## config.mk

```make
export PLATFORM = asap7
export DESIGN_NAME = sync_down_counter_flat
export DESIGN_NICKNAME = d
export VERILOG_FILES = /design/src/rtl/sync_down_counter_pkg.sv /design/src/rtl/sync_down_counter_if.sv /design/src/rtl/sync_down_counter_btn_debounce.sv /design/src/rtl/sync_down_counter.sv /design/src/flat_wrapper.sv
export SDC_FILE = /design/constraint.sdc
export NUM_CORES = 1
export LEC_CHECK = 0
export BUFFER_PORTS_ARGS = -buffer_cell BUFx3_ASAP7_75t_R
export CORE_MARGIN = 1
export CORE_UTILIZATION = 30
export CORNER = TC
export CTS_CLUSTER_DIAMETER = 15
export DETAILED_ROUTE_END_ITERATION = 10
export PLACE_DENSITY = 0.46
export SYNTH_ARGS = -nofsm -noshare
export SYNTH_HDL_FRONTEND = slang
export SYNTH_SLANG_ARGS = --single-unit
```

## constraint.sdc

```tcl
# times in ps, capacitances in fF
create_clock -name clk -period 590 [get_ports clk]
set_input_delay 59 -clock clk [delete_from_list [all_inputs] [get_ports clk]]
set_output_delay 59 -clock clk [all_outputs]
set_load 3 [all_outputs]
```

## src/rtl/sync_down_counter_pkg.sv

```systemverilog
// Shared constants for the button-driven counter family.
// Latency: n/a (package only).
// Backpressure: n/a (package only).
package counter_pkg;

    // Default counter width for the board build.
    localparam int DEFAULT_WIDTH = 3;

    // 10 ms of stable input at 100 MHz before a button change is accepted.
    localparam int DEBOUNCE_CYCLES_100MHZ = 1000000;

    // Short debounce window so simulations finish in a few hundred cycles.
    localparam int SIM_DEBOUNCE_CYCLES = 4;

    // Width of a counter that must hold values 0 .. n-1 (never less than 1 bit).
    function automatic int cnt_width(input int n);
        return (n > 2) ? $clog2(n) : 1;
    endfunction

endpackage

```

## src/rtl/sync_down_counter_if.sv

```systemverilog
// Control and status bundle between the board/driver side and the down counter.
// Latency: n/a (wiring only).
// Backpressure: none; all signals are plain levels or one-cycle pulses.
interface sync_down_counter_if
    import counter_pkg::*;
#(
    parameter int WIDTH = DEFAULT_WIDTH
);
    logic             step_btn;
    logic             load;
    logic [WIDTH-1:0] load_value;
    logic             wrap_en;
    logic [WIDTH-1:0] count;
    logic             zero;
    logic             borrow_pulse;

    // Board / driver side: owns the button and the control strobes.
    modport master (
        output step_btn, load, load_value, wrap_en,
        input  count, zero, borrow_pulse
    );

    // Counter side: consumes controls, produces the count and status.
    modport slave (
        input  step_btn, load, load_value, wrap_en,
        output count, zero, borrow_pulse
    );
endinterface

```

## src/rtl/sync_down_counter_btn_debounce.sv

```systemverilog
// Synchronise, debounce and edge-detect a raw push-button into a one-cycle rise pulse.
// Latency: btn_rise asserts SYNC_STAGES+DEBOUNCE_CYCLES edges after the first sampled 1.
// Backpressure: none; a bounce shorter than the debounce window is simply dropped.
module btn_debounce
    import counter_pkg::*;
#(
    parameter int SYNC_STAGES     = 2,
    parameter int DEBOUNCE_CYCLES = DEBOUNCE_CYCLES_100MHZ
) (
    input  logic clk,
    input  logic reset,
    input  logic btn_raw,
    output logic btn_level,
    output logic btn_rise
);
    localparam int            CW      = cnt_width(DEBOUNCE_CYCLES);
    localparam logic [CW-1:0] CNT_MAX = CW'(DEBOUNCE_CYCLES - 1);

    logic [SYNC_STAGES-1:0] sync_q;
    logic [CW-1:0]          cnt_q;
    logic                   level_q;
    logic                   level_d_q;
    logic                   rise_q;
    logic                   btn_sync;

    assign btn_sync  = sync_q[SYNC_STAGES-1];
    assign btn_level = level_q;
    assign btn_rise  = rise_q;

    // Shift the raw button in, accept a new level only after a full stable window, then register the rising edge.
    always_ff @(posedge clk) begin
        if (reset) begin
            sync_q    <= '0;
            cnt_q     <= '0;
            level_q   <= 1'b0;
            level_d_q <= 1'b0;
            rise_q    <= 1'b0;
        end else begin
            sync_q <= {sync_q[SYNC_STAGES-2:0], btn_raw};
            if (btn_sync != level_q) begin
                if (cnt_q == CNT_MAX) begin
                    level_q <= btn_sync;
                    cnt_q   <= '0;
                end else begin
                    cnt_q <= cnt_q + CW'(1);
                end
            end else begin
                cnt_q <= '0;
            end
            level_d_q <= level_q;
            rise_q    <= level_q & ~level_d_q;
        end
    end
endmodule

```

## src/rtl/sync_down_counter.sv

```systemverilog
// Button-stepped down counter with parallel load, wrap/saturate at zero and a cascadable borrow pulse.
// Latency: count moves SYNC_STAGES+DEBOUNCE_CYCLES+1 edges after the first sampled button press.
// Backpressure: none; a step coinciding with load is discarded, not deferred.
module sync_down_counter
    import counter_pkg::*;
#(
    parameter int WIDTH           = DEFAULT_WIDTH,
    parameter int RESET_VALUE     = 2**WIDTH - 1,
    parameter int DEBOUNCE_CYCLES = DEBOUNCE_CYCLES_100MHZ,
    parameter int SYNC_STAGES     = 2
) (
    input  logic                 clk,
    input  logic                 reset,
    sync_down_counter_if.slave   bus
);
    localparam logic [WIDTH-1:0] RESET_COUNT = WIDTH'(RESET_VALUE);

    logic [WIDTH-1:0] count_q;
    logic             borrow_q;
    logic             step;
    logic             btn_level_unused;

    btn_debounce #(
        .SYNC_STAGES     (SYNC_STAGES),
        .DEBOUNCE_CYCLES (DEBOUNCE_CYCLES)
    ) u_btn (
        .clk       (clk),
        .reset     (reset),
        .btn_raw   (bus.step_btn),
        .btn_level (btn_level_unused),
        .btn_rise  (step)
    );

    assign bus.count        = count_q;
    assign bus.zero         = (count_q == '0);
    assign bus.borrow_pulse = borrow_q;

    // Load beats step; a step at zero either wraps with a borrow pulse or saturates.
    always_ff @(posedge clk) begin
        if (reset) begin
            count_q  <= RESET_COUNT;
            borrow_q <= 1'b0;
        end else begin
            borrow_q <= 1'b0;
            if (bus.load) begin
                count_q <= bus.load_value;
            end else if (step) begin
                if (count_q != '0) begin
                    count_q <= count_q - WIDTH'(1);
                end else if (bus.wrap_en) begin
                    count_q  <= '1;
                    borrow_q <= 1'b1;
                end
            end
        end
    end
endmodule

```

## src/flat_wrapper.sv

```systemverilog
// flat-port wrapper written by rule: the top's interface ports become plain ports
module sync_down_counter_flat import counter_pkg::*;
#(
    parameter int WIDTH           = DEFAULT_WIDTH,
    parameter int RESET_VALUE     = 2**WIDTH - 1,
    parameter int DEBOUNCE_CYCLES = DEBOUNCE_CYCLES_100MHZ,
    parameter int SYNC_STAGES     = 2
)
  (clk, reset, bus_step_btn, bus_load, bus_load_value, bus_wrap_en, bus_count, bus_zero, bus_borrow_pulse);
  sync_down_counter_if #(.WIDTH(WIDTH)) bus_i ();
  input  logic clk;
  input  logic reset;
  input wire logic [$bits(bus_i.step_btn)-1:0] bus_step_btn;
  input wire logic [$bits(bus_i.load)-1:0] bus_load;
  input wire logic [$bits(bus_i.load_value)-1:0] bus_load_value;
  input wire logic [$bits(bus_i.wrap_en)-1:0] bus_wrap_en;
  output wire logic [$bits(bus_i.count)-1:0] bus_count;
  output wire logic [$bits(bus_i.zero)-1:0] bus_zero;
  output wire logic [$bits(bus_i.borrow_pulse)-1:0] bus_borrow_pulse;
  assign bus_i.step_btn = bus_step_btn;
  assign bus_i.load = bus_load;
  assign bus_i.load_value = bus_load_value;
  assign bus_i.wrap_en = bus_wrap_en;
  assign bus_count = bus_i.count;
  assign bus_zero = bus_i.zero;
  assign bus_borrow_pulse = bus_i.borrow_pulse;
  sync_down_counter #(.WIDTH(WIDTH), .RESET_VALUE(RESET_VALUE), .DEBOUNCE_CYCLES(DEBOUNCE_CYCLES), .SYNC_STAGES(SYNC_STAGES)) u_core (.clk(clk), .reset(reset), .bus(bus_i));
endmodule
```

==> run summary, run 1 <==
Worst-Margin Slew -> 76.00 ps
Synth area leader -> DFFHQNx1
Share of cells above drive strength 1 -> 32.70%
Total number of vias -> 1303
CTS resizes -> 0
Yosys cell types -> 30
DRC violation total after the first TritonRoute iteration -> 33
Post-Syn Instances -> 145
Hold path startpoint -> reset
Post-Syn Area -> 20.00 sq um
M4 wire length -> 18 microns
Final core utilization -> 36.83%
Final number of max-transition violations -> 0
RSZ-0062 raised after global routing -> false
Fin area -> 23.36 sq um
Clk sinks -> 29
Placed Instance Area -> 22.15 sq um
Type of the worst setup path -> flip-flop to flip-flop
CTS clock-pin slew for the worst setup and hold paths -> 32 ps
Rows -> 29
Via/cell ratio -> 6.005
Starting density of the core -> 31.54%
H-tree levels -> 2
Cts hold-fix bufs -> 0
Wire per inst -> 1.507 microns
Die Y -> 10.17 microns
Total grt overflow -> 0
Prevailing post-synth register cell -> DFFHQNx1
Die W -> 10.17 microns
M2 WL -> 139 microns
Hold Vio Cnt, Final -> 0
Static leakage -> 20.00 nW
R2R Path End -> u_core.u_btn.cnt_q[15]$_SDFF_PP0_
Die area -> 103.3 sq um
Total CTS buffers -> 5
Avg Cell Area, Syn -> 0.1380 sq um
R2R Setup Slk -> 303 ps
Number of synthesized register bits -> 29
Core area -> 63.42 sq um
Required time worst endpoint -> 637 ps
Post-synth top area share -> 42.27%
Critical path fanouts, max -> 16
Drt drc -> 0
Crit end category -> flip-flop
Slew HR -> 76.25%
Final worst path period share -> 48.59%
# IOs -> 13
Critical path cell sequence -> OR5x1 > OR2x6 > OA31x2 > OA211x2
Minimum clock period -> 286.7 ps
FF-to-FF path depth -> 4
CP max-delay cell -> OR5x1
Post-CTS setup buffer count -> 0
Slowest Stage Delay on Critical Path -> 75 ps
Setup violations, final -> 0
Outcome -> finished, final reports clean
Fill count -> 326
Post-synthesis sequential area ratio -> 42.27%
Nets@finish -> 166
First-pass GRT wire length -> 534 microns
Crit start category -> flip-flop
Longest Clk Path Bufs -> 2
Setup Skew -> 5.086 ps
CTS tree -> done
M3 Wirelength -> 158 microns
Detailed Place HPWL -> 244.1 microns
R2r startpoint -> u_core.u_btn.cnt_q[0]$_SDFF_PP0_
Ys Warns -> 1
FMAX -> 3488 MHz
Peak VDD IR -> 0.001206 V
Synth-to-Final Area Change -> 16.76%
Top cells by area, synth -> DFFHQNx1 42%, OAI21x1 5.2%, NAND2x1 4.8%
TNS Setup -> 0 ps
Routed WL -> 327 microns
DRT Pass-1 Iters -> 2
Largest net degree at the start of global routing -> 17
Clock insertion delay at the later pin of the skew report -> 51 ps
Arrival time of the worst setup path -> 334 ps
Worst hold path class -> input pin to flip-flop
Total track usage -> 4.223%
Vias in the first global route -> 1204
Net Count, Synth -> 153
Gp weighted congestion -> 0.4953
I/O Buffers -> 12
Synth async-reset ratio -> 0%
Ant diodes -> 0
WHS Endpoint -> u_core.u_btn.sync_q[1]$_SDFF_PP0_
Root Buffer -> BUFx2
Final ANT Viol Nets -> 0
Count of max-cap constraint violations -> 0
Hold path cells -> 2
PwrDens -> 5414 nW/um^2
==> routing by layer <==
layer	up-vias	part of all wire [%]	track usage, %
M7	-	0	0
M6	0	0	0
M5	0	3.4	1.805
M4	13	5.5	1.773
M3	50	48	7.895
M2	706	43	9.263
M1	534	-	-
==> through the flow <==
| stage | hold slack [ps] | setup WS [ps] | power, mW | std cells |
|---|---|---|---|---|
| floorplan | 47.69 | 343.9 | 0.06550 | 145 |
| global placement | 49.60 | 309.9 | 0.06760 | 209 |
| detailed placement | 49.02 | 307.4 | 0.06770 | 209 |
| CTS | 14.94 | 302.9 | 0.1269 | 217 |
| global route | 12.74 | 292.5 | 0.1288 | 217 |
| finish | 16.39 | 303.3 | 0.1265 | 217 |
==> layout by cell type, fill, tap and decap left out, drive strengths merged <==
master and instances:
OR5 6, OA31 1, XOR2 3, AO221 2
OA211 7, AND3 11, OR4 6, DFFHQN 29
NOR3 2, OR2 6, XNOR2 1, OAI21 9
INV 15, AOI211 1, BUF 20, NAND2 11
NOR2 4, AO21 2, AO31 1, AND2 9
AOI21 2, OAI22 1, OR3 7, AND4 1
OA21 2
==> logic make-up (layout without fill, tap and decap cells) <==
group,Yosys count,after routing,share of synthesized area (%)
AND/OR/NAND/NOR,63,63,30.54
flip-flops,29,29,42.27
AO/OA/AOI/OAI,28,28,17.71
buffers and inverters,21,35,6.268
XOR/XNOR,4,4,3.207
==> worst max-delay path, delay by kind of cell, from the launching register on <==
kind | cells | cell delay [ps]
and+or+nand+nor | 2 | 116
AOI/OAI and AO/OA | 2 | 95
DFF | 1 | 71
==> area by class of cell <==
class	instances	area, sq um	area share (%)
multi-input combinational	95	10.29	44.07
inverter	15	0.6561	2.809
clock buffer	8	1.210	5.181
timing repair buffer	12	1.050	4.494
sequential	29	8.456	36.20
tap	58	1.691	7.241
==> sequential cells by signal (all words and copies together) (netlist names) <==
signal and cells:
u_core.u_btn.cnt_q 20, u_core.u_btn.sync_q 2, u_core.u_btn.btn_level 1, u_core.u_btn.level_d_q 1, u_core.bus.borrow_pulse 1, u_core.bus.count 3
u_core.u_btn.btn_rise 1
==> synth_stat cells, types with 2 or more instances <==
| master | n |
|---|---|
| INVx1 | 15 |
| BUFx2 | 3 |
| OAI21x1 | 9 |
| NOR3x1 | 2 |
| NAND2x1 | 11 |
| AND3x1 | 9 |
| AOI21x1 | 2 |
| AND2x2 | 8 |
| OR3x1 | 7 |
| DFFHQNx1 | 29 |
| XOR2x2 | 3 |
| AND3x2 | 2 |
| OA21x2 | 2 |
| OA211x2 | 7 |
| AO221x1 | 2 |
| BUFx6f | 2 |
| NOR2x1 | 4 |
| OR2x2 | 5 |
| OR4x1 | 6 |
| OR5x1 | 6 |
| AO21x1 | 2 |
==> worst max path at each step <==
stage | startpoint | to | cells after the start
5_1_grt | u_core.u_btn.cnt_q[0]$_SDFF_PP0_ | u_core.u_btn.cnt_q[15]$_SDFF_PP0_ | 4
3_3_place_gp | u_core.u_btn.cnt_q[0]$_SDFF_PP0_ | u_core.u_btn.cnt_q[16]$_SDFF_PP0_ | 4
6_report | u_core.u_btn.cnt_q[0]$_SDFF_PP0_ | u_core.u_btn.cnt_q[15]$_SDFF_PP0_ | 4
4_1_cts | u_core.u_btn.cnt_q[0]$_SDFF_PP0_ | u_core.u_btn.cnt_q[15]$_SDFF_PP0_ | 4
2_1_floorplan | u_core.u_btn.cnt_q[0]$_SDFF_PP0_ | u_core.u_btn.cnt_q[14]$_SDFF_PP0_ | 6
3_5_place_dp | u_core.u_btn.cnt_q[0]$_SDFF_PP0_ | u_core.u_btn.cnt_q[14]$_SDFF_PP0_ | 4
==> power by group <==
group	switching, mW	internal, mW
Clock	0.0218	0.0395
Sequential	0.000654	0.0584
Combinational	0.00301	0.00307
Note: power is estimated with default switching activity, not from simulation.
==> run 2, diff against run 1 <==
--- a/config.mk
+++ b/config.mk
@@ -5,13 +5,14 @@
 export SDC_FILE = /design/constraint.sdc
 export NUM_CORES = 1
 export LEC_CHECK = 0
+export ABC_AREA = 1
 export BUFFER_PORTS_ARGS = -buffer_cell BUFx3_ASAP7_75t_R
 export CORE_MARGIN = 1
 export CORE_UTILIZATION = 30
 export CORNER = TC
 export CTS_CLUSTER_DIAMETER = 15
 export DETAILED_ROUTE_END_ITERATION = 10
-export PLACE_DENSITY = 0.46
+export PLACE_DENSITY = 0.45
 export SYNTH_ARGS = -nofsm -noshare
 export SYNTH_HDL_FRONTEND = slang
 export SYNTH_SLANG_ARGS = --single-unit
==> constraint.sdc (replaced) <==
# times in ps, capacitances in fF
create_clock -name clk -period 280 [get_ports clk]
set_input_delay 28 -clock clk [delete_from_list [all_inputs] [get_ports clk]]
set_output_delay 28 -clock clk [all_outputs]
set_load 3 [all_outputs]
==> run 2 against run 1 <==
  * Clock power increased by 47%
  * Critical endpoint is now u_core.u_btn.cnt_q[9]$_SDFF_PP0_
  * Sequential cell count unchanged
  * Power increased by 84%
==> run summary, run 2 <==
Outcome -> finished, final reports clean
CTS tree -> done
CTS resizes -> 0
Worst hold path class -> input pin to flip-flop
Hold Vio Cnt, Final -> 0
Required time worst endpoint -> 319 ps
Crit end category -> flip-flop
Clk sinks -> 29
Vias in the first global route -> 1481
Switching Share -> 23.44%
Drt drc -> 0
TNS Setup -> 0 ps
Total number of vias -> 1514
Most flop-heavy register -> u_core.u_btn.cnt_q
Net Count, Synth -> 210
Yosys cell types -> 26
Fill count -> 409
Setup violations, final -> 0
Proportion of power drawn by the clock network -> 38.7%
Clock insertion delay at the later pin of the skew report -> 51 ps
Gp weighted congestion -> 0.5340
Post-synth top area share -> 33.03%
Count leader, synth -> NOR2x1
Hold path cells -> 3
CP max-delay cell -> DFFHQNx1
Wire per inst -> 1.284 microns
Routed WL -> 380 microns
DP Worst Slack -> 33.64 ps
Worst-Margin Slew -> 65.88 ps
CTS clock-pin slew for the worst setup and hold paths -> 30 ps
Total track usage -> 4.064%
Slew HR -> 79.41%
# IOs -> 13
Static leakage -> 23.94 nW
H-tree levels -> 2
R2R Path End -> u_core.u_btn.cnt_q[9]$_SDFF_PP0_
Total CTS buffers -> 5
Placed Instance Area -> 28.43 sq um
Detailed Place HPWL -> 303.5 microns
Synth async-reset ratio -> 0%
FF-to-FF path depth -> 6
Crit start category -> flip-flop
Synth area leader -> DFFHQNx1
Root Buffer -> BUFx2
Post-synthesis sequential area ratio -> 33.03%
Crit path buffers/inverters -> 0
Post-Syn Instances -> 202
Final number of max-transition violations -> 0
Most frequent cells after synthesis -> 38 x NOR2x1, 29 x DFFHQNx1, 27 x NAND2x1, 25 x INVx1, 11 x AOI21x1
Rows -> 33
Switching power -> 54.51 uW
Power Internal -> 178.0 uW
WHS Endpoint -> u_core.u_btn.sync_q[0]$_SDFF_PP0_
Most common cell after layout, fill and taps aside -> NOR2x1
First-pass GRT wire length -> 640 microns
Most frequent cells in the layout -> 38 x NOR2x1, 29 x DFFHQNx1, 27 x NAND2x1
Final worst setup slack -> 34.24 ps
Post-Syn Area -> 25.60 sq um
Die W -> 11.24 microns
Peak VDD IR -> 0.002033 V
Starting density of the core -> 31.30%
Die Y -> 11.24 microns
Critical path fanouts, max -> 6
R2R Setup Slk -> 34 ps
DRC violation total after the first TritonRoute iteration -> 25
Arrival time of the worst setup path -> 285 ps
Slowest Stage Delay on Critical Path -> 68 ps
Crit-path leading delay family -> simple AND/OR/NAND/NOR gates
Via/cell ratio -> 5.115
Ant diodes -> 0
Critical path cell sequence -> NOR2x2 > NAND2x2 > NOR2x2 > NAND2x1 > XNOR2x2 > NOR2x1
Reg power frac -> 53.6%
Ys Warns -> 1
Final worst path period share -> 87.77%
Logic pwr share -> 7.7%
Share of cells above drive strength 1 -> 31.30%
I/O Buffers -> 12
PwrDens -> 7838 nW/um^2
Final ANT Viol Nets -> 0
Hold path startpoint -> bus_step_btn
Largest net degree at the start of global routing -> 12
Setup Skew -> 4.701 ps
Prevailing post-synth register cell -> DFFHQNx1
RSZ-0062 raised after global routing -> false
Area of the multi-input gates -> 14.96 sq um
Nets@finish -> 237
Reg area -> 8.456 sq um
Synth-to-Final Area Change -> 15.89%
Type of the worst setup path -> flip-flop to flip-flop
Longest Clk Path Bufs -> 2
FMAX -> 4069 MHz
Core area -> 81.79 sq um
Fin area -> 29.67 sq um
Critical Path Most Common Cell -> NOR2x2
Count of max-cap constraint violations -> 0
Avg Cell Area, Syn -> 0.1267 sq um
R2r startpoint -> u_core.u_btn.cnt_q[0]$_SDFF_PP0_
Max reg flops -> 20
Die area -> 126.3 sq um
Number of synthesized register bits -> 29
Total grt overflow -> 0
Power, Total -> 232.6 uW
Top cells by area, synth -> DFFHQNx1 33%, NOR2x1 13%, NAND2x1 9.2%
Minimum clock period -> 245.8 ps
DRT Pass-1 Iters -> 4
CP Launch Point -> u_core.u_btn.cnt_q[0]$_SDFF_PP0_
==> run 2: cell types whose count changed in the layout (fill, tap and decap cells not counted), moves of 6 or more <==
cell and delta:
OR4x1 -6, BUFx3 +6, NOR2x2 +8, OR5x1 -6
NOR2x1 +34, OR3x1 -7, NAND2x1 +16, INVx1 +10
BUFx2 +6, AOI21x1 +9, AND3x1 -8, OA211x2 -7
==> run 2: how the worst max path moves through the flow <==
| stage | endpoint | slack, ps | depth (start not counted) |
|---|---|---|---|
| 4_1_cts | u_core.u_btn.cnt_q[9]$_SDFF_PP0_ | 32 | 6 |
| 5_1_grt | u_core.u_btn.cnt_q[9]$_SDFF_PP0_ | 24 | 6 |
| 3_3_place_gp | u_core.u_btn.cnt_q[9]$_SDFF_PP0_ | 31 | 6 |
| 3_5_place_dp | u_core.u_btn.cnt_q[9]$_SDFF_PP0_ | 34 | 6 |
| 6_report | u_core.u_btn.cnt_q[9]$_SDFF_PP0_ | 34 | 6 |
| 2_1_floorplan | u_core.u_btn.cnt_q[13]$_SDFF_PP0_ | 39 | 9 |
==> run 2: worst min-delay path, cell delays in order <==
cell    delay [ps]
BUFx2           15
BUFx3           16
AND2x2          19
==> run 2: timing repair <==
action	in CTS	in global routing
endpoints found under the hold margin	6	1
hold buffers	5	1
setup buffers	0	0
==> run 2: area by class of cell <==
| cell class | instances | area share [%] |
|---|---|---|
| multi-input combinational | 138 | 50.42 |
| sequential | 29 | 28.50 |
| timing repair buffer | 24 | 6.781 |
| tap | 66 | 6.486 |
| inverter | 31 | 5.111 |
| clock buffer | 8 | 2.703 |
==> run 2: kinds of logic (layout without fill, tap and decap cells) <==
logic type | Yosys count | count (layout) | share of synthesized area (%)
flops | 29 | 29 | 33.03
xor+xnor | 9 | 9 | 5.638
compound gates | 28 | 28 | 12.02
simple gates | 101 | 101 | 40.77
buf+inv | 35 | 63 | 8.542
==> run 2: per-stage QoR <==
stage          std cells  util (%)  hold WS, ps
3_3_place_gp         282     34.76        45.15
6_report             296     36.27        8.942
4_1_cts              295     36.19       0.7997
2_1_floorplan        202         -        23.50
3_5_place_dp         282     34.76        45.03
5_1_grt              296     36.27        3.525
==> run 2: power by group through the flow <==
stage / logic (mW) / clock network [mW] / registers [mW]
5_1_grt: 0.0188 / 0.0969 / 0.125
3_5_place_dp: 0.0166 / 0 / 0.130
4_1_cts: 0.0178 / 0.0934 / 0.125
6_report: 0.0178 / 0.0901 / 0.125
3_3_place_gp: 0.0166 / 0 / 0.130
2_1_floorplan: 0.0119 / 0 / 0.130
==> run 2: per-layer routing <==
metal / wire (microns) / vias to the layer above / GRT usage (%)
M1: - / 670 / -
M2: 177 / 792 / 9.482
M3: 171 / 33 / 7.373
M4: 12 / 19 / 1.194
M5: 18 / 0 / 1.944
M6: 0 / 0 / 0
M7: 0 / - / 0
